Note: the PDK is modified. The flow below ran on ASAP7 with modified .lib files, in which the cells' delays, pin capacitances and power were randomly rescaled. The results are therefore not those of the original ASAP7. The other PDK files (.lef, .gds, wire RC) are unchanged.

## config.mk

```make
export PLATFORM = asap7
export DESIGN_NAME = wire_share_arbiter
export DESIGN_NICKNAME = d
export VERILOG_FILES = /design/src/rtl/wire_share_arbiter.sv
export SDC_FILE = /design/constraint.sdc
export NUM_CORES = 1
export LEC_CHECK = 0
export CORE_MARGIN = 1
export CORE_UTILIZATION = 60
export CORNER = WC
export CTS_CLUSTER_SIZE = 40
export DETAILED_ROUTE_END_ITERATION = 16
export DONT_BUFFER_PORTS = 1
export PLACE_DENSITY_LB_ADDON = 0.1
export RECOVER_POWER = 100
export SLEW_MARGIN = 20
export SYNTH_ARGS = -nofsm -noshare
export SYNTH_HDL_FRONTEND = slang
export SYNTH_SLANG_ARGS = --single-unit
export WC_NLDM_LIB_FILES = /design/modified/asap7sc7p5t_AO_RVT_SS_nldm_211120.lib /design/modified/asap7sc7p5t_INVBUF_RVT_SS_nldm_220122.lib /design/modified/asap7sc7p5t_OA_RVT_SS_nldm_211120.lib /design/modified/asap7sc7p5t_SIMPLE_RVT_SS_nldm_211120.lib /design/modified/asap7sc7p5t_SEQ_RVT_SS_nldm_220123.lib
```

## constraint.sdc

```tcl
# times in ps, capacitances in fF
create_clock -name clk -period 1209 [get_ports clk]
set_clock_uncertainty 15 [all_clocks]
set_input_delay 181.35 -clock clk [delete_from_list [all_inputs] [get_ports clk]]
set_output_delay 181.35 -clock clk [all_outputs]
set_load 1 [all_outputs]
```

## src/rtl/wire_share_arbiter.sv

```systemverilog
// Round-robin arbiter that lets N_REQ requesters take turns driving one
// shared 1-bit wire. The granted requester keeps the wire until it drops its
// request, or until it has held it for MAX_HOLD cycles while someone else is
// waiting.
//
//   state   | meaning
//   --------+-------------------------------------------------------
//   S_IDLE  | no owner, out = IDLE_VAL, arbitrate from r_rr_ptr
//   S_OWNED | r_owner drives out, tenure tracked by r_hold_cnt
module wire_share_arbiter #(
  parameter int   N_REQ    = 4,
  parameter int   MAX_HOLD = 8,
  parameter logic IDLE_VAL = 1'b0
) (
  input  logic                     clk,
  input  logic                     rst_n,
  input  logic [N_REQ-1:0]         req,
  input  logic [N_REQ-1:0]         din,
  output logic [N_REQ-1:0]         grant,
  output logic [$clog2(N_REQ)-1:0] owner,
  output logic                     busy,
  output logic                     out
);

  localparam int IW = $clog2(N_REQ);
  localparam int CW = (MAX_HOLD > 1) ? $clog2(MAX_HOLD) : 1;
  localparam logic [CW-1:0] HOLD_LAST = CW'(MAX_HOLD - 1);
  localparam logic [IW-1:0] LAST_IDX  = IW'(N_REQ - 1);

  typedef enum logic [0:0] {
    S_IDLE  = 1'b0,
    S_OWNED = 1'b1
  } state_t;

  state_t          r_state;
  logic [N_REQ-1:0] r_grant;
  logic [IW-1:0]   r_owner;
  logic [CW-1:0]   r_hold_cnt;
  logic [IW-1:0]   r_rr_ptr;

  state_t          w_state_nxt;
  logic [N_REQ-1:0] w_grant_nxt;
  logic [IW-1:0]   w_owner_nxt;
  logic [CW-1:0]   w_hold_nxt;
  logic [IW-1:0]   w_rr_nxt;

  logic [N_REQ-1:0] w_owner_oh;
  logic [IW-1:0]   w_owner_inc;
  logic [IW-1:0]   w_search_start;
  logic [N_REQ-1:0] w_search_mask;
  logic            w_found;
  logic [IW-1:0]   w_winner;
  logic [N_REQ-1:0] w_winner_oh;
  logic            w_others_req;
  logic            w_release;
  logic            w_busy;

  assign w_owner_oh   = {{(N_REQ-1){1'b0}}, 1'b1} << r_owner;
  assign w_owner_inc  = (r_owner == LAST_IDX) ? '0 : r_owner + 1'b1;
  assign w_others_req = |(req & ~w_owner_oh);
  assign w_release    = !req[r_owner] || ((r_hold_cnt == HOLD_LAST) && w_others_req);

  // Search origin and candidate set: idle arbitrates from the round-robin
  // pointer; a releasing owner hands off starting just past itself.
  always_comb begin
    w_search_start = r_rr_ptr;
    w_search_mask  = req;
    if (r_state == S_OWNED) begin
      w_search_start = w_owner_inc;
      w_search_mask  = req & ~w_owner_oh;
    end
  end

  // Circular priority search: lowest index at/after the origin wins, else the
  // lowest index before it (wrap-around). The second loop overrides the first.
  always_comb begin
    w_found  = 1'b0;
    w_winner = '0;
    for (int i = N_REQ - 1; i >= 0; i--) begin
      if (w_search_mask[i] && (IW'(i) < w_search_start)) begin
        w_found  = 1'b1;
        w_winner = IW'(i);
      end
    end
    for (int i = N_REQ - 1; i >= 0; i--) begin
      if (w_search_mask[i] && (IW'(i) >= w_search_start)) begin
        w_found  = 1'b1;
        w_winner = IW'(i);
      end
    end
  end

  assign w_winner_oh = {{(N_REQ-1){1'b0}}, 1'b1} << w_winner;

  // Next-state, grant and tenure bookkeeping.
  always_comb begin
    w_state_nxt = r_state;
    w_grant_nxt = r_grant;
    w_owner_nxt = r_owner;
    w_hold_nxt  = r_hold_cnt;
    w_rr_nxt    = r_rr_ptr;
    unique case (r_state)
      S_IDLE: begin
        if (w_found) begin
          w_state_nxt = S_OWNED;
          w_grant_nxt = w_winner_oh;
          w_owner_nxt = w_winner;
          w_hold_nxt  = '0;
        end
      end
      S_OWNED: begin
        if (w_release) begin
          w_rr_nxt = w_owner_inc;
          if (w_found) begin
            w_grant_nxt = w_winner_oh;
            w_owner_nxt = w_winner;
            w_hold_nxt  = '0;
          end else begin
            w_state_nxt = S_IDLE;
            w_grant_nxt = '0;
            w_owner_nxt = '0;
            w_hold_nxt  = '0;
          end
        end else if (r_hold_cnt != HOLD_LAST) begin
          // Saturates so a lone owner can keep the wire indefinitely.
          w_hold_nxt = r_hold_cnt + 1'b1;
        end
      end
      default: begin
        w_state_nxt = S_IDLE;
        w_grant_nxt = '0;
        w_owner_nxt = '0;
        w_hold_nxt  = '0;
      end
    endcase
  end

  // State register with synchronous active-low reset.
  always_ff @(posedge clk) begin
    if (!rst_n) begin
      r_state    <= S_IDLE;
      r_grant    <= '0;
      r_owner    <= '0;
      r_hold_cnt <= '0;
      r_rr_ptr   <= '0;
    end else begin
      r_state    <= w_state_nxt;
      r_grant    <= w_grant_nxt;
      r_owner    <= w_owner_nxt;
      r_hold_cnt <= w_hold_nxt;
      r_rr_ptr   <= w_rr_nxt;
    end
  end

  // Only the owner's bit is selected, so unknowns on other din bits never
  // reach the wire.
  assign w_busy = |r_grant;
  assign grant  = r_grant;
  assign owner  = r_owner;
  assign busy   = w_busy;
  assign out    = w_busy ? din[r_owner] : IDLE_VAL;

endmodule

```

## asap7_excerpts/config.mk

```make
# Excerpt of asap7/config.mk
# A value set with ?= is a default, which the design's own settings replace.
export DONT_USE_CELLS          = *x1p*_ASAP7* *xp*_ASAP7*
export DONT_USE_CELLS          += SDF* ICG*
export PLACE_DENSITY ?= 0.60
export MIN_ROUTING_LAYER       ?= M2
export MIN_CLK_ROUTING_LAYER   ?= M4
export MAX_ROUTING_LAYER       ?= M7
```

## asap7_excerpts/tech.lef

```lef
# Excerpt of asap7/lef/asap7_tech_1x_201209.lef
LAYER M1
  TYPE ROUTING ;
  DIRECTION VERTICAL ;
  PITCH 0.036 ;
  WIDTH 0.018 ;
END M1
LAYER M2
  TYPE ROUTING ;
  DIRECTION HORIZONTAL ;
  WIDTH 0.018 ;
  PITCH 0.045 0.036 ;
END M2
LAYER M3
  TYPE ROUTING ;
  DIRECTION VERTICAL ;
  PITCH 0.036 ;
  WIDTH 0.018 ;
END M3
LAYER M4
  TYPE ROUTING ;
  DIRECTION HORIZONTAL ;
  PITCH 0.048 ;
  WIDTH 0.024 ;
END M4
LAYER M5
  TYPE ROUTING ;
  DIRECTION VERTICAL ;
  PITCH 0.048 ;
  WIDTH 0.024 ;
END M5
LAYER M6
  TYPE ROUTING ;
  DIRECTION HORIZONTAL ;
  PITCH 0.064 ;
  WIDTH 0.032 ;
END M6
LAYER M7
  TYPE ROUTING ;
  DIRECTION VERTICAL ;
  PITCH 0.064 ;
  WIDTH 0.032 ;
  TYPE ROUTING ;
  DIRECTION VERTICAL ;
END M7
# Excerpt of asap7/lef/asap7sc7p5t_28_R_1x_220121a.lef
SITE asap7sc7p5t
  CLASS CORE ;
  SIZE 0.054 BY 0.270 ;
END asap7sc7p5t
```

## asap7_excerpts/setRC.tcl

```tcl
# Excerpt of asap7/setRC.tcl
# kohm/um and fF/um, for estimates until the routed wires are extracted.
set_layer_rc -layer M2 -resistance 4.62311E-02 -capacitance 1.84542E-01
set_layer_rc -layer M3 -resistance 3.63251E-02 -capacitance 1.53955E-01
set_layer_rc -layer M4 -resistance 2.03083E-02 -capacitance 1.89434E-01
set_layer_rc -layer M5 -resistance 1.93005E-02 -capacitance 1.71593E-01
set_layer_rc -layer M6 -resistance 1.18619E-02 -capacitance 1.76146E-01
set_layer_rc -layer M7 -resistance 1.25311E-02 -capacitance 1.47030E-01
set_wire_rc -signal -resistance 3.23151E-02 -capacitance 1.73323E-01
set_wire_rc -clock -resistance 5.13971E-02 -capacitance 1.44549E-01
```

## asap7_excerpts/modified/cells.lib

```liberty
/* modified .lib (not the original values) */
/* Excerpt of the modified library that the flow read. Cells: for some kinds of gate, the type with
   the most instances after synthesis (run 1). It also covers part of the worst setup path after
   layout (run 1). Delay tables are given for some arcs of that path, cut to the rows and columns
   near its slews and loads. Of an arc's conditions, only those that set its delay on the path are
   kept. The other tables are samples, cut to their first index points. Units and nominal
   conditions, the same in each file, are given once. Other cells, attributes and tables are
   omitted. */
/* /design/modified/asap7sc7p5t_AO_RVT_SS_nldm_211120.lib (modified) */
library (asap7sc7p5t_AO_RVT_SS_nldm_211120) {
  delay_model : table_lookup;
  capacitive_load_unit (1,ff);
  leakage_power_unit : "1pW";
  time_unit : "1ps";
  voltage_unit : "1V";
  nom_voltage : 0.63;
  lu_table_template (delay_template_7x7_x1) {
    variable_1 : input_net_transition;
    variable_2 : total_output_net_capacitance;
  }
  power_lut_template (power_template_7x7_x1) {
    variable_1 : input_transition_time;
    variable_2 : total_output_net_capacitance;
  }
  cell (AO21x1_ASAP7_75t_R) {
    area : 0.08748;
    leakage_power () {
      value : 957.342;
    }
    pin (Y) {
      direction : output;
      function : "(A1 * A2) + (B)";
      timing () {
        related_pin : "A1";
        timing_sense : positive_unate;
        timing_type : combinational;
        cell_fall (delay_template_7x7_x1) {
          index_1 ("80, 160, 320");
          index_2 ("0.72, 1.44");
          values ( \
            "46.3654, 50.9766", \
            "57.615, 62.5199", \
            "72.7769, 78.0877" \
          );
        }
      }
      internal_power () {
        related_pin : "B";
        when : "(!A1 * !A2)";
        rise_power (power_template_7x7_x1) {
          index_1 ("5, 10");
          index_2 ("0.72, 1.44, 2.88");
          values ( \
            "0.0966039, 0.0997729, 0.102195", \
            "0.0938056, 0.0970972, 0.099748" \
          );
        }
      }
    }
    pin (A1) {
      direction : input;
      capacitance : 0.607117;
    }
    pin (A2) {
      direction : input;
      capacitance : 0.623337;
    }
    pin (B) {
      direction : input;
      capacitance : 0.624386;
    }
  }
}
/* /design/modified/asap7sc7p5t_INVBUF_RVT_SS_nldm_220122.lib (modified) */
library (asap7sc7p5t_INVBUF_RVT_SS_nldm_211120) {
  lu_table_template (delay_template_7x7_x1) {
    variable_1 : input_net_transition;
    variable_2 : total_output_net_capacitance;
  }
  cell (BUFx2_ASAP7_75t_R) {
    area : 0.0729;
    pin (Y) {
      direction : output;
      function : "A";
      timing () {
        related_pin : "A";
        timing_sense : positive_unate;
        timing_type : combinational;
        cell_rise (delay_template_7x7_x1) {
          index_1 ("20, 40");
          index_2 ("5.76, 11.52, 23.04");
          values ( \
            "72.1922, 102.283, 161.855", \
            "83.1958, 113.152, 172.739" \
          );
        }
      }
    }
    pin (A) {
      direction : input;
      capacitance : 0.582475;
    }
  }
  cell (BUFx6f_ASAP7_75t_R) {
    area : 0.1458;
    leakage_power () {
      value : 6053.75;
    }
    pin (Y) {
      direction : output;
      function : "A";
    }
    pin (A) {
      direction : input;
      capacitance : 1.28713;
    }
  }
  cell (INVx1_ASAP7_75t_R) {
    area : 0.04374;
    leakage_power () {
      value : 608.156;
    }
    pin (Y) {
      direction : output;
      function : "!A";
      timing () {
        related_pin : "A";
        timing_sense : negative_unate;
        timing_type : combinational;
        cell_fall (delay_template_7x7_x1) {
          index_1 ("80, 160, 320");
          index_2 ("5.76, 11.52");
          values ( \
            "68.0918, 99.1882", \
            "93.9861, 132.972", \
            "129.46, 184.653" \
          );
        }
      }
    }
    pin (A) {
      direction : input;
      capacitance : 0.758183;
    }
  }
}
/* /design/modified/asap7sc7p5t_OA_RVT_SS_nldm_211120.lib (modified) */
library (asap7sc7p5t_OA_RVT_SS_nldm_211120) {
  lu_table_template (delay_template_7x7_x1) {
    variable_1 : input_net_transition;
    variable_2 : total_output_net_capacitance;
  }
  power_lut_template (power_template_7x7_x1) {
    variable_1 : input_transition_time;
    variable_2 : total_output_net_capacitance;
  }
  cell (OA211x2_ASAP7_75t_R) {
    area : 0.11664;
    pin (Y) {
      direction : output;
      function : "(A1 * B * C) + (A2 * B * C)";
      timing () {
        related_pin : "B";
        timing_sense : positive_unate;
        timing_type : combinational;
        when : "(A1 * A2 * C)";
        cell_fall (delay_template_7x7_x1) {
          index_1 ("20, 40");
          index_2 ("1.44, 2.88");
          values ( \
            "83.4787, 92.5016", \
            "93.6641, 102.681" \
          );
        }
      }
    }
    pin (A1) {
      direction : input;
      capacitance : 0.565647;
    }
    pin (A2) {
      direction : input;
      capacitance : 0.601754;
    }
    pin (B) {
      direction : input;
      capacitance : 0.456178;
    }
    pin (C) {
      direction : input;
      capacitance : 0.468945;
    }
  }
  cell (OA21x2_ASAP7_75t_R) {
    area : 0.10206;
    leakage_power () {
      value : 2520.64;
    }
    pin (Y) {
      direction : output;
      function : "(A1 * B) + (A2 * B)";
      internal_power () {
        related_pin : "B";
        when : "(!A1 * A2)";
        rise_power (power_template_7x7_x1) {
          index_1 ("5, 10");
          index_2 ("1.44, 2.88, 5.76");
          values ( \
            "0.121136, 0.126457, 0.131415", \
            "0.119441, 0.124575, 0.129618" \
          );
        }
      }
    }
    pin (A1) {
      direction : input;
      capacitance : 0.641256;
    }
    pin (A2) {
      direction : input;
      capacitance : 0.678655;
    }
    pin (B) {
      direction : input;
      capacitance : 0.66451;
    }
  }
}
/* /design/modified/asap7sc7p5t_SIMPLE_RVT_SS_nldm_211120.lib (modified) */
library (asap7sc7p5t_SIMPLE_RVT_SS_nldm_211120) {
  lu_table_template (delay_template_7x7_x1) {
    variable_1 : input_net_transition;
    variable_2 : total_output_net_capacitance;
  }
  cell (AND2x2_ASAP7_75t_R) {
    area : 0.08748;
    leakage_power () {
      value : 2190.71;
    }
    pin (Y) {
      direction : output;
      function : "(A * B)";
      timing () {
        related_pin : "A";
        timing_sense : positive_unate;
        timing_type : combinational;
        cell_rise (delay_template_7x7_x1) {
          index_1 ("5, 10, 20");
          index_2 ("1.44, 2.88");
          values ( \
            "45.3306, 54.4198", \
            "47.6149, 56.6997", \
            "51.8114, 60.8678" \
          );
        }
      }
    }
    pin (A) {
      direction : input;
      capacitance : 0.425121;
    }
    pin (B) {
      direction : input;
      capacitance : 0.465869;
    }
  }
  cell (NAND2x1_ASAP7_75t_R) {
    area : 0.08748;
    leakage_power () {
      value : 877.114;
    }
    pin (Y) {
      direction : output;
      function : "(!A) + (!B)";
      timing () {
        related_pin : "A";
        timing_sense : negative_unate;
        timing_type : combinational;
        cell_rise (delay_template_7x7_x1) {
          index_1 ("5, 10, 20");
          index_2 ("0.72, 1.44");
          values ( \
            "25.8145, 33.9999", \
            "28.65, 36.9057", \
            "34.751, 42.9566" \
          );
        }
      }
    }
    pin (A) {
      direction : input;
      capacitance : 1.18387;
    }
    pin (B) {
      direction : input;
      capacitance : 1.18329;
    }
  }
  cell (NOR2x1_ASAP7_75t_R) {
    area : 0.08748;
    leakage_power () {
      value : 1082.02;
    }
    pin (Y) {
      direction : output;
      function : "(!A * !B)";
      timing () {
        related_pin : "A";
        timing_sense : negative_unate;
        timing_type : combinational;
        cell_rise (delay_template_7x7_x1) {
          index_1 ("5, 10, 20");
          index_2 ("0.72, 1.44");
          values ( \
            "15.7575, 21.0121", \
            "17.6018, 22.8954", \
            "20.7945, 26.1276" \
          );
        }
      }
    }
    pin (A) {
      direction : input;
      capacitance : 1.01542;
    }
    pin (B) {
      direction : input;
      capacitance : 1.03211;
    }
  }
  cell (OR2x2_ASAP7_75t_R) {
    area : 0.08748;
    pin (Y) {
      direction : output;
      function : "(A) + (B)";
      timing () {
        related_pin : "B";
        timing_sense : positive_unate;
        timing_type : combinational;
        cell_fall (delay_template_7x7_x1) {
          index_1 ("10, 20");
          index_2 ("1.44, 2.88");
          values ( \
            "46.7632, 53.5518", \
            "50.4334, 57.238" \
          );
        }
      }
    }
    pin (A) {
      direction : input;
      capacitance : 0.439922;
    }
    pin (B) {
      direction : input;
      capacitance : 0.452744;
    }
  }
  cell (OR3x1_ASAP7_75t_R) {
    area : 0.08748;
    leakage_power () {
      value : 841.218;
    }
    pin (Y) {
      direction : output;
      function : "(A) + (B) + (C)";
    }
    pin (A) {
      direction : input;
      capacitance : 0.510736;
    }
    pin (B) {
      direction : input;
      capacitance : 0.47514;
    }
    pin (C) {
      direction : input;
      capacitance : 0.475624;
    }
  }
  cell (XNOR2x2_ASAP7_75t_R) {
    area : 0.16038;
    leakage_power () {
      value : 3640.76;
    }
    pin (Y) {
      direction : output;
      function : "(A * B) + (!A * !B)";
      timing () {
        related_pin : "A";
        timing_sense : positive_unate;
        timing_type : combinational;
        when : "B";
        cell_rise (delay_template_7x7_x1) {
          index_1 ("5, 10, 20");
          index_2 ("1.44, 2.88");
          values ( \
            "37.0598, 43.8992", \
            "38.5978, 45.4396", \
            "41.6291, 48.4584" \
          );
        }
      }
    }
    pin (A) {
      direction : input;
      capacitance : 0.983388;
    }
    pin (B) {
      direction : input;
      capacitance : 0.936082;
    }
  }
}
/* /design/modified/asap7sc7p5t_SEQ_RVT_SS_nldm_220123.lib (modified) */
library (asap7sc7p5t_SEQ_RVT_SS_nldm_220123) {
  lu_table_template (delay_template_7x7) {
    variable_1 : input_net_transition;
    variable_2 : total_output_net_capacitance;
  }
  power_lut_template (passive_power_template_7x1) {
    variable_1 : input_transition_time;
  }
  cell (DFFHQNx1_ASAP7_75t_R) {
    area : 0.2916;
    leakage_power () {
      value : 1825.98;
    }
    pin (QN) {
      direction : output;
      function : "IQN";
      timing () {
        related_pin : "CLK";
        timing_sense : non_unate;
        timing_type : rising_edge;
        cell_rise (delay_template_7x7) {
          index_1 ("20, 40, 80, 160");
          index_2 ("0.72, 1.44");
          values ( \
            "97.4387, 107.435", \
            "106.345, 116.341", \
            "119.878, 129.912", \
            "139.146, 149.174" \
          );
        }
      }
    }
    pin (CLK) {
      direction : input;
      capacitance : 0.455571;
      internal_power () {
        when : "(!D * !QN)";
        fall_power (passive_power_template_7x1) {
          index_1 ("5, 10");
          values ( \
            "0.464841, 0.462675" \
          );
        }
      }
    }
    pin (D) {
      direction : input;
      capacitance : 0.535221;
    }
    ff (IQN,IQNN) {
      clocked_on : "CLK";
      next_state : "!D";
    }
  }
}
```

The following results are with the modified .lib, not the original.
After elaboration in Yosys (flattened, before gate mapping). Index checks and enable logic that the tools add are counted.

Word-level logic and storage cells: 76. Input port bits: 10. Output and inout port bits: 8. Flip-flop bits (word level): 12.

Equal/unequal tests: 6. Magnitude comparators: 7. Bitwise gates (word level): 3. Shift operators: 2. Add/subtract/negate cells: 2. Reduce and logical (&&, ||, !) cells: 14. Mux-type cells: 37.

Operators with widths (count): 2-bit 2-to-1 mux (12); 4-bit 2-to-1 mux (4); 1-bit 2-to-1 mux (12); 3-bit 2-to-1 mux (3); 4-bit one-hot mux with 2 select lines (1); 4-bit OR reduction (2); 1-bit by 2-bit left shift with 4-bit output (first input constant) (2); 1-bit logical AND (7); 3-bit one-hot mux with 2 select lines (1); 2-bit AND reduction (3); 4-bit bitwise AND (1); 1-bit binary-select mux with 2-bit select (2); 1-bit by 2-bit greater-or-equal comparator with 1-bit output (first input constant) (2); 1-bit by 2-bit < comparator with 1-bit output (first input constant) (2); 4-bit inverter (1); 2-bit one-hot mux with 2 select lines (1); 3-bit by 1-bit adder with 3-bit output (second input constant) (1); 3-bit equality test (second input constant) (1); 2-bit by 3-bit < comparator with 1-bit output (second input constant) (1); 3-bit by 1-bit inequality test with 1-bit output (second input constant) (1); 3-bit inequality test (second input constant) (1); 2-bit by 1-bit adder with 2-bit output (second input constant) (1); 2-bit equality test (second input constant) (1); 2-bit greater-or-equal comparator (first input constant) (1); 7 further kinds (7).

Logic depth before layout (Yosys ltp). Gate-level depths: netlist (run 1).

Depth in word-level cells: 16. Depth in mapped cells: 8. Gate-level depth less buffers: 6.

Worst setup path before layout (run 1). OpenSTA, ideal clock, no wires.

Path kind: input-to-reg. Start: input port req[0]. End: register r_owner[1] (netlist: owner[1]). Slack: 537.5 ps. Arrival: 617.2 ps. Stages on the path: 7. Setup time: 39.2 ps. Path through: BUFx6f > OR5x1 > OA31x2 > OA31x2 > AO21x2 > NAND2x2 > OA211x2.

Cells in the longest elaborated chain, start to end: 11.

Ends and longest elaborated chain: start: declaration (line 17) `input logic [N_REQ-1:0] req,`; 4-bit bitwise AND (line 60, 70); 4-bit 2-to-1 mux (line 68) `if (r_state == S_OWNED) begin`; 1-bit logical AND (line 80) `if (w_search_mask[i] && (IW'(i) < w_search_start)) begin`; 2-bit 2-to-1 mux or 1-bit 2-to-1 mux (tied branches) (line 80); 2-bit 2-to-1 mux or 1-bit 2-to-1 mux (tied branches) (4 in series) (line 86) `if (w_search_mask[i] && (IW'(i) >= w_search_start)) begin`; 2-bit 2-to-1 mux (line 114) `if (w_found) begin`; 2-bit 2-to-1 mux (line 112) `if (w_release) begin`; 2-bit one-hot mux with 2 select lines (line 102) `unique case (r_state)`; end signal: assignment (line 149) `r_owner <= w_owner_nxt;`; end: declaration (line 37) `logic [IW-1:0] r_owner;`.

Several ways; a longest one is shown, not always the timed one. The select of a mux whose other input is x is not followed. A chain may end at the register's enable or synchronous reset.

Worst setup path in the final report (run 1).
Start: register r_owner[0] (netlist: owner[0]). End: output port out.

Cells in the longest elaborated chain, start to end: 3.

Ends and longest elaborated chain: 1-bit binary-select mux with 2-bit select (line 161) `assign out = w_busy ? din[r_owner] : IDLE_VAL;`; 1-bit 2-to-1 mux (not written as such) (line 161); 1-bit 2-to-1 mux (line 161); end: declaration (line 22) `output logic out`.

Every way passes these cells. The select of a mux whose other input is x is not followed.

Use of the excerpt's cells after synthesis (run 1).
Cells by type: DFFHQNx1 (count 12, area 3.499 um2); INVx1 (count 12, area 0.525 um2); OA21x2 (count 9, area 0.919 um2); AO21x1 (count 8, area 0.700 um2); OA211x2 (count 6, area 0.700 um2); NOR2x1 (count 6, area 0.525 um2); OR3x1 (count 6, area 0.525 um2); AND2x2 (count 4, area 0.350 um2); NAND2x1 (count 4, area 0.350 um2); OR2x2 (count 4, area 0.350 um2); BUFx6f (count 3, area 0.437 um2); BUFx2 (count 2, area 0.146 um2); XNOR2x2 (count 1, area 0.160 um2); types not in the excerpt (22) (count 41, area 5.497 um2); total (count 118, area 14.682 um2).

Worst setup path after layout (run 1), arc by arc. Extracted parasitics: loads include the wires, and delays are computed at the effective capacitance, not at the whole load.

Path kind: reg-to-output. Launch clock arrival: 104.8 ps.

Arcs: DFFHQNx1 (arc CLK->QN, edge in and out rise->rise, input wire delay 0.0 ps, slew at the input 58.0 ps, load capacitance 0.72 fF, cell delay 112.4 ps); BUFx2 (arc A->Y, edge in and out rise->rise, input wire delay 0.1 ps, slew at the input 35.9 ps, load capacitance 13.93 fF, cell delay 121.9 ps); INVx1 (arc A->Y, edge in and out rise->fall, input wire delay 2.3 ps, slew at the input 176.1 ps, load capacitance 6.68 fF, cell delay 103.9 ps); AO21x1 (arc A1->Y, edge in and out fall->fall, input wire delay 0.4 ps, slew at the input 119.6 ps, load capacitance 0.50 fF, cell delay 50.5 ps); OR2x2 (arc B->Y, edge in and out fall->fall, input wire delay 0.0 ps, slew at the input 15.3 ps, load capacitance 0.54 fF, cell delay 44.5 ps); OA211x2 (arc B->Y, edge in and out fall->fall, input wire delay 0.0 ps, slew at the input 21.9 ps, load capacitance 1.17 fF, cell delay 82.7 ps).

Arrival: 623.5 ps. Data required time: 1012.6 ps. Slack: 389.2 ps.

The following results are with the modified .lib, not the original.
==> run metrics, run 1 <==
total CTS buffers=3; TritonCTS clock tree=built; maximum resistive drop on vdd=roughly 0.0010 V; Core Box Area=approximately 24 um2; achievable frequency=between 1 and 1.5 GHz; number of design-rule violations left by the first detailed-router iteration=26; arrival time at the worst endpoint=a little over 600 ps; synth cell count leaders=DFFHQNx1 (12), INVx1 (12), OA21x2 (9), AO21x1 (8); Util after Layout=a little over three fifths; ant diodes=0; worst setup slack before clock tree synthesis=512 ps; number of synthesis warnings=1; total power divided by cell area=about 2100 mW/mm2; Clock Tree Buf Depth=2; pin count of the biggest net entering global routing=18; synth-to-layout area growth=2.98%; result of the run=complete, no violations; Reg2Reg Capture Point=grant[2]; total number of nets in the final design=around 130; cell area after placement=roughly 15 um2; number of instances in the placed design=approximately 150; source-to-sink clock delay at the later pin of the worst-skew pair=around 110 ps; sequential element share of the synthesized area=a little under a quarter; final sum of negative setup slack=0 ps; sinks on the clock net=12; top_reg_cell synth=DFFHQNx1; remaining design rule violation count=0; Final HPWL DP=209 um; leakage dissipation=120 nW; startpoint type of the worst setup path=register; Required @ worst endpoint=1013 ps; leading area contributor after synthesis=DFFHQNx1; post-synthesis area per instance=about 0.12 um2; routability cong.=a little under 0.5; Setup Crit Path Kind=reg -> out; worst-path cell chain=BUFx2, INVx1, AO21x1, OR2x2, OA211x2; chip height=between 6 and 7 um; buffers and inverters on the worst path=2; number of resized instances in the post-cts repair step=0; initial cell density of the core=61.5%; vias in the first global route=1007; number of setup buffers added after CTS=0; relative slew slack=about 33%; kind of end point of the critical path=output pin; fraction of layout cells with a size suffix above 1=30.4%; share of synthesized flip-flops with an asynchronous set or reset=0%; cell count after synthesis=between 100 and 150; Seq cells post-synth=12; Vias=1064; cell family contributing the most delay on the critical path=buffers and inverters; die area=around 48 um2; Synth Cell Area=approximately 15 um2; HP Class=in -> reg; Worst Hold Launch=rst_n; final worst-path cycle share=slightly below 70%; final-report max-slew violation count=0; Hold WS=about 51 ps; DRT Wirelength=263 um; global route overflow=0; number of hold violations in the final report=0; number of setup violations in the final report=0; Tot GR Track Use=roughly 7.0%; number of I/O pins=18; number of H-tree branching levels=1; unrepaired setup endpoints after global routing=false; hold endpoint=grant[3]; number of distinct library cells after synthesis=35; Final Worst Setup Slack=389 ps; library cell contributing the largest single delay on the critical path=BUFx2; slack of the worst reg-to-reg path=about 450 ps; top cell type's share of synthesized area=23.8%; path depth of the worst reg2reg path=7; chip width=6.95 um; launch instance of the worst register-to-register path=owner[0]; cells taking the most area after synthesis=DFFHQNx1 (24%), OA21x2 (6.3%), AO21x1 (4.8%), AOI21x1 (4.8%), OA211x2 (4.8%); Final min period=around 820 ps; number of hold-repair buffers added at the cts stage=0; routed vias/inst=between 7 and 8; delay of the slowest cell on the worst path=about 120 ps; clock slew at reported path FFs=58 ps; CTS Root Buffer Type=BUFx2; number of standard-cell rows in the floorplan=18; average routed wire per standard cell=1.74 um; highest net fanout along the worst path=17; post-route cell area=between 15 and 20 um2; depth of the worst hold-timing path=1; fill cell instance count of the final layout=149; number of maximum-capacitance constraint violations=0; transition time at the pin with the least slew margin=approximately 210 ps; final total power=between 30 and 40 uW; port buffer count=0; wire length of the first global-routing pass=~440 um; post-layout instance count excluding filler cells=151; syn_nets=128; detailed-routing iteration count for the pre-antenna-repair pass=3; number of nets with antenna violations after detailed routing=0
how the worst max path moves through the flow:
stage	start	to	slack [ps]	cells after the start
finish	owner[0]	out	389	5
floorplan	req[0]	owner[1]	538	7
detailed placement	owner[0]	owner[0]	512	7
global route	owner[0]	out	364	5
CTS	owner[0]	out	412	5
global placement	owner[0]	owner[1]	513	7
cell families (layout without fill, tap and decap cells):
group | Yosys count | in the layout | synth area share [%]
AO/OA/AOI/OAI | 45 | 45 | 38.2
XOR/XNOR | 1 | 1 | 1.09
buffers and inverters | 22 | 19 | 11.4
flip-flops | 12 | 12 | 23.8
AND/OR/NAND/NOR | 38 | 38 | 25.4
state kept, by name, indices dropped and copies added, names as in the netlist:
name,cells
grant,4
r_hold_cnt,3
owner,2
r_rr_ptr,2
r_state,1
power breakdown:
part	internal, mW	switching (mW)	total (mW)
clock network	0.00261	0.00335	0.00596
logic	0.00579	0.00777	0.0137
registers	0.0115	0.00124	0.0127
worst register-to-register path, stage delays in order (launching register included):
cell	delay (ps)
DFFHQNx1	113
BUFx2	114
INVx1	105
OA31x2	107
OA31x2	80
AO21x1	63
AND4x1	90
OA21x2	54
area by class of cell:
class	count	area, um2	share of cell area (%)
multi-input cells	84	9.49	62.8
flip-flops and latches	12	3.50	23.1
well taps	36	1.05	6.94
inverters	14	0.612	4.05
clock buffers	4	0.394	2.60
repair buffers	1	0.0729	0.482
layout by cell type, fill, tap and decap left out, types with 2 or more instances in the layout:
master / synthesis / final
INVx1: 12 / 14
AOI211x1: 3 / 3
AOI21x1: 6 / 6
BUFx2: 2 / 4
AND4x1: 2 / 2
AO32x1: 4 / 4
NAND2x1: 4 / 4
NOR2x1: 6 / 6
AND3x1: 3 / 3
OR4x1: 3 / 3
OR3x1: 6 / 6
OA31x2: 2 / 2
OR2x2: 4 / 4
OA21x2: 9 / 9
OA211x2: 6 / 6
AO21x1: 8 / 9
DFFHQNx1: 12 / 12
NOR3x1: 3 / 3
AND2x2: 4 / 4
routing by layer:
metal,vias to the layer above,GRT usage (%),part of all wire [%],wire (um)
M7,-,0,0,0
M6,0,0,0,0
M5,0,3.30,6.5,17
M4,19,2.64,6.5,17
M3,48,14.2,51,135
M2,574,14.0,35,92
M1,423,-,-,-
(Power assumes the default switching activity.)
==> inputs of run 2 (changes only) <==
- clock period: 1209 -> 830 ps (I/O delays scaled with it)
The following results are with the modified .lib, not the original.
==> run 2 against run 1 <==
Clock power increased by 42%; first-iteration DRC count down 38%; non-clock buffer count is 1 higher; critical path type is now reg -> reg; die area is the same; power grew 45%; highest routed layer unchanged; worst setup slack worse by 320 ps; sequential share of layout area shrank 0.11 points; critical endpoint is now grant[2]; cell area grew 0.48%; wire length fell by 1.1%; sequential power rose by 46%.
==> run metrics, run 2 (synthesis results as in run 1) <==
result of the run=complete, no violations (unchanged); termination of the worst setup path=grant[2] (was out); pin count of the biggest net entering global routing=18 (unchanged); source-to-sink clock delay at the later pin of the worst-skew pair=105 ps (was 107 ps); die area=48.2 um2 (unchanged); slack of the worst reg-to-reg path=68 ps (was 449 ps); kind of end point of the critical path=register (was output pin); port buffer count=0 (unchanged); most used cell, CP=OA31x2; launch instance of the worst register-to-register path=owner[0] (unchanged); path depth of the worst reg2reg path=7 (unchanged); Core Box Area=23.9 um2 (unchanged); CTS Root Buffer Type=BUFx2 (unchanged); unrepaired setup endpoints after global routing=false (unchanged); number of H-tree branching levels=1 (unchanged); number of hold violations in the final report=0 (unchanged); number of standard-cell rows in the floorplan=18 (unchanged); post-route cell area=15.2 um2 (was 15.1 um2); fraction of layout cells with a size suffix above 1=31.0% (was 30.4%); DRT Wirelength=260 um (was 263 um); flip-flop count of the largest register after layout=4 (unchanged); worst setup slack before clock tree synthesis=135 ps (was 512 ps); global route overflow=0 (unchanged); Final min period=~760 ps; chip height=6.95 um (unchanged); number of I/O pins=18 (unchanged); number of design-rule violations left by the first detailed-router iteration=16 (was 26); Util after Layout=63.6% (was 63.3%); Reg2Reg Capture Point=grant[2] (unchanged); achievable frequency=about 1.3 GHz; chip width=6.95 um (unchanged); final-report max-slew violation count=0 (unchanged); routed vias/inst=6.91 (was 7.05); vias in the first global route=998 (was 1007); cell family contributing the most delay on the critical path=compound AO/OA/AOI/OAI gates (was buffers and inverters); final sum of negative setup slack=0 ps (unchanged); wire length of the first global-routing pass=433 um (was 437 um); number of nets with antenna violations after detailed routing=0 (unchanged); Setup Crit Path Kind=reg -> reg (was reg -> out); final worst-path cycle share=around nine tenths; maximum resistive drop on vdd=0.00164 V (was 0.00102 V); Final HPWL DP=202 um (was 209 um); HP Class=in -> reg (unchanged); remaining design rule violation count=0 (unchanged); highest-count cells in the layout ignoring fill and taps=INVx1 (14), DFFHQNx1 (12), AO21x1 (9), OA21x2 (9) (unchanged); clock slew at reported path FFs=58 ps (about the same); Vias=1051 (was 1064); Clock Tree Buf Depth=2 (unchanged); Required @ worst endpoint=901 ps (was 1013 ps); routability cong.=0.503 (was 0.494); TritonCTS clock tree=built (unchanged); total CTS buffers=3 (unchanged); total power divided by cell area=3080 mW/mm2 (was 2140 mW/mm2); sinks on the clock net=12 (unchanged); synth-to-layout area growth=3.48% (was 2.98%); total number of nets in the final design=127 (was 126); number of maximum-capacitance constraint violations=0 (unchanged); library cell contributing the largest single delay on the critical path=DFFHQNx1 (was BUFx2); Hold WS=17.6 ps (was 51.0 ps); Tot GR Track Use=6.78% (was 6.97%); Crit. Startpoint=owner[0] (unchanged); number of setup violations in the final report=0 (unchanged); delay of the slowest cell on the worst path=113 ps (was 122 ps); worst-path cell chain=BUFx2, INVx1, OA31x2, OA31x2, AO21x1, AND4x1, OA21x2 (was BUFx2, INVx1, AO21x1, OR2x2, OA211x2); Worst Hold Launch=rst_n (unchanged); buffers and inverters on the worst path=2 (unchanged); startpoint type of the worst setup path=register (unchanged); most frequent standard cell in the layout excluding fill and tap cells=INVx1 (unchanged); ant diodes=0 (unchanged); arrival time at the worst endpoint=833 ps (was 624 ps); average routed wire per standard cell=1.71 um (was 1.74 um); cell area after placement=14.8 um2 (unchanged); critical path depth in cells=7 (was 5); detailed-routing iteration count for the pre-antenna-repair pass=4 (was 3); relative slew slack=32.6% (was 33.2%); Final Worst Setup Slack=67.8 ps (was 389 ps); leakage dissipation=121 nW (was 120 nW); transition time at the pin with the least slew margin=216 ps (was 214 ps); initial cell density of the core=61.5% (unchanged); highest net fanout along the worst path=17 (unchanged)
run 2: cell types whose count changed in the layout (fill, tap and decap cells not counted):
cell	change
BUFx2	+1
run 2: how the worst min path moves through the flow:
stage          slack (ps)  depth (start not counted)       endpoint
2_1_floorplan         107                          2  r_hold_cnt[0]
3_3_place_gp          114                          2  r_hold_cnt[0]
3_5_place_dp          116                          2  r_hold_cnt[0]
4_1_cts                19                          2  r_hold_cnt[0]
5_1_grt                16                          2       grant[3]
6_report               18                          2  r_hold_cnt[1]
run 2: cell type report:
cell class	instances	area [um2]
Multi-Input combinational cell	84	9.49
Fill cell	146	8.69
Sequential cell	12	3.50
Tap cell	36	1.05
Inverter	14	0.612
Clock buffer	4	0.394
Timing Repair Buffer	2	0.146
run 2: stage by stage:
stage,power (mW),cells
floorplan,0.0392,118
global placement,0.0391,147
detailed placement,0.0391,147
CTS,0.0472,152
global route,0.0485,152
finish,0.0468,152
run 2: where the power goes:
part	internal, mW	total, mW	switching, mW
Sequential	0.0167	0.0186	0.00187
Combinational	0.00846	0.0198	0.0112
Clock	0.00380	0.00846	0.00466
Total	0.0289	0.0468	0.0178
run 2: worst reg2reg max path: cells and delay by family, from the launching register on:
kind	cells	stage delay [ps]
AO/OA/AOI/OAI	4	307
buffers and inverters	2	216
flip-flops	1	113
AND/OR/NAND/NOR	1	92
run 2: what timing repair did:
action | in CTS | in global routing
setup endpoints to repair | 0 | 0
setup buffers | 0 | 0
hold endpoints to repair | 6 | 0
gates resized for setup | 0 | 0
hold buffers | 1 | 0
run 2: metal layers:
metal / track usage [%] / share of wire, % / wire length [um] / vias to the layer above
M1: - / - / - / 425
M2: 14.8 / 38 / 99 / 558
M3: 13.8 / 49 / 127 / 53
M4: 3.06 / 8.8 / 23 / 15
M5: 1.30 / 3.5 / 9 / 0
M6: 0 / 0 / 0 / 0
M7: 0 / 0 / 0 / -
==> inputs of run 3 (changes only) <==
- CORE_UTILIZATION: 60 -> 62
- MAX_ROUTING_LAYER: not set -> M5
- PLACE_DENSITY: not set -> 0.87
- PLACE_DENSITY_LB_ADDON: 0.1 -> not set
The following results are with the modified .lib, not the original.
==> run 3 against run 2 <==
Global-route usage is 1.9 points higher; cell area is 0.38% lower; sequential power about the same; cell count is 1.3% lower; wire length did not move; critical path type unchanged; critical endpoint unchanged; highest routed layer unchanged; worst setup slack got worse by 5.2 ps.
==> run metrics, run 3 (synthesis results as in run 1) <==
Final HPWL DP=205 um (was 202 um); final-report max-slew violation count=0 (unchanged); switch share=38.7% (was 38.0%); delay of the slowest cell on the worst path=115 ps (was 113 ps); cell area after placement=14.7 um2 (was 14.8 um2); wire length of the first global-routing pass=428 um (was 433 um); relative slew slack=33.4% (was 32.6%); average routed wire per standard cell=1.73 um (was 1.71 um); initial cell density of the core=66.6% (was 61.5%); number of nets with antenna violations after detailed routing=0 (unchanged); pin count of the biggest net entering global routing=18 (unchanged); most frequent standard cell in the layout excluding fill and tap cells=INVx1 (unchanged); library cell contributing the largest single delay on the critical path=DFFHQNx1 (unchanged); Setup Crit Path Kind=reg -> reg (unchanged); ant diodes=0 (unchanged); highest net fanout along the worst path=17 (unchanged); Tot GR Track Use=8.73% (was 6.78%); portion of total power attributed to combinational logic=42.1% (was 42.3%); number of hold violations in the final report=0 (unchanged); total number of nets in the final design=127 (unchanged); number of maximum-capacitance constraint violations=0 (unchanged); buffers and inverters on the worst path=2 (unchanged); detailed-routing iteration count for the pre-antenna-repair pass=2 (was 4); TritonCTS clock tree=built (unchanged); fraction of layout cells with a size suffix above 1=31.0% (unchanged); port buffer count=0 (unchanged); portion of total power attributed to sequential cells=39.1% (was 39.7%); slack of the worst reg-to-reg path=63 ps (was 68 ps); routability cong.=0.536 (was 0.503); number of I/O pins=18 (unchanged); unrepaired setup endpoints after global routing=false (unchanged); vias in the first global route=953 (was 998); transition time at the pin with the least slew margin=213 ps (was 216 ps); number of H-tree branching levels=1 (unchanged); flip-flop count of the largest register after layout=4 (unchanged); number of setup buffers added after CTS=0 (unchanged); most used cell, CP=OA31x2 (unchanged); achievable frequency=1.30 GHz (was 1.31 GHz); highest-count cells in the layout ignoring fill and taps=INVx1 (14), DFFHQNx1 (12), AO21x1 (9), OA21x2 (9) (unchanged); net load switching power=18.3 uW (was 17.8 uW); final worst-path cycle share=92.5% (was 91.8%); Final min period=767 ps (was 762 ps); chip height=6.87 um (was 6.95 um); number of design-rule violations left by the first detailed-router iteration=29 (was 16); total power divided by cell area=3130 mW/mm2 (was 3080 mW/mm2); final sum of negative setup slack=0 ps (unchanged); sinks on the clock net=12 (unchanged); HP Class=in -> reg (unchanged); remaining design rule violation count=0 (unchanged); fill cell instance count of the final layout=122 (was 146); total CTS buffers=3 (unchanged); startpoint type of the worst setup path=register (unchanged); area of the multi-input gates=9.49 um2 (unchanged); clock share of power=18.8% (was 18.1%); cell family contributing the most delay on the critical path=compound AO/OA/AOI/OAI gates (unchanged); number of standard-cell rows in the floorplan=17 (was 18); internal power=29.0 uW (was 28.9 uW); Clock Tree Buf Depth=2 (unchanged); CTS Root Buffer Type=BUFx2 (unchanged); Core Box Area=22.1 um2 (was 23.9 um2); kind of end point of the critical path=register (unchanged); clock slew at reported path FFs=68 ps (was 58 ps); post-route cell area=15.1 um2 (was 15.2 um2); arrival time at the worst endpoint=832 ps (was 833 ps); number of setup violations in the final report=0 (unchanged); worst-path cell chain=BUFx2, INVx1, OA31x2, OA31x2, AO21x1, AND4x1, OA21x2 (unchanged); leakage dissipation=121 nW (unchanged); Required @ worst endpoint=894 ps (was 901 ps); chip width=6.87 um (was 6.95 um); source-to-sink clock delay at the later pin of the worst-skew pair=109 ps (was 105 ps); DRT Wirelength=260 um (unchanged); result of the run=complete, no violations (unchanged); synth-to-layout area growth=3.08% (was 3.48%); die area=47.1 um2 (was 48.2 um2); sequential standard cell area=3.50 um2 (unchanged); global route overflow=0 (unchanged); maximum resistive drop on vdd=0.00172 V (was 0.00164 V); routed vias/inst=7.09 (was 6.91); Vias=1064 (was 1051)
-- run 3: cell counts in the layout (fill, tap and decap cells not counted) --
Identical to the previous run, type by type.
-- run 3: final timing paths --
kind	start	to	depth (start not counted)
worst max-delay path	owner[0]	grant[2]	7
worst min register to register	r_hold_cnt[0]	r_hold_cnt[0]	2
worst min-delay path	rst_n	r_hold_cnt[2]	2
worst max register to register	owner[0]	grant[2]	7
-- run 3: layout make-up --
class	count	area share (%)
well taps	34	6.55
inverters	14	4.05
clock buffers	4	2.60
repair buffers	2	0.963
flip-flops and latches	12	23.1
multi-input cells	84	62.7
-- run 3: timing repair --
action                                 4_1_cts  5_1_grt
resized for setup                            0        0
hold buffers                                 1        0
endpoints found under the hold margin        6        0
-- run 3: layer usage --
layer  wire, um  part of all wire [%]  GRT usage [%]  vias up
M7            0                     0              -        -
M1            -                     -              -      425
M2           91                    35           14.1      554
M3          135                    52           14.4       66
M5           12                   4.6           2.10        0
M6            0                     0              -        0
M4           21                   8.1           1.80       19
-- run 3: power by group through the flow --
stage | logic (mW) | registers [mW] | clock network, mW
floorplan | 0.0210 | 0.0182 | 0
global route | 0.0208 | 0.0187 | 0.00948
CTS | 0.0201 | 0.0186 | 0.00887
finish | 0.0200 | 0.0185 | 0.00890
detailed placement | 0.0199 | 0.0192 | 0
global placement | 0.0197 | 0.0192 | 0
-- run 3: through the flow --
stage | worst slack [ps] | util, % | std cells | power, mW | hold slack [ps]
2_1_floorplan | 214 | - | 118 | 0.0392 | 107
3_3_place_gp | 141 | 66.8 | 145 | 0.0388 | 113
3_5_place_dp | 139 | 66.8 | 145 | 0.0391 | 114
4_1_cts | 91.8 | 68.9 | 150 | 0.0475 | 11.3
5_1_grt | 38.8 | 68.6 | 150 | 0.0489 | 9.97
6_report | 62.6 | 68.6 | 150 | 0.0474 | 9.24
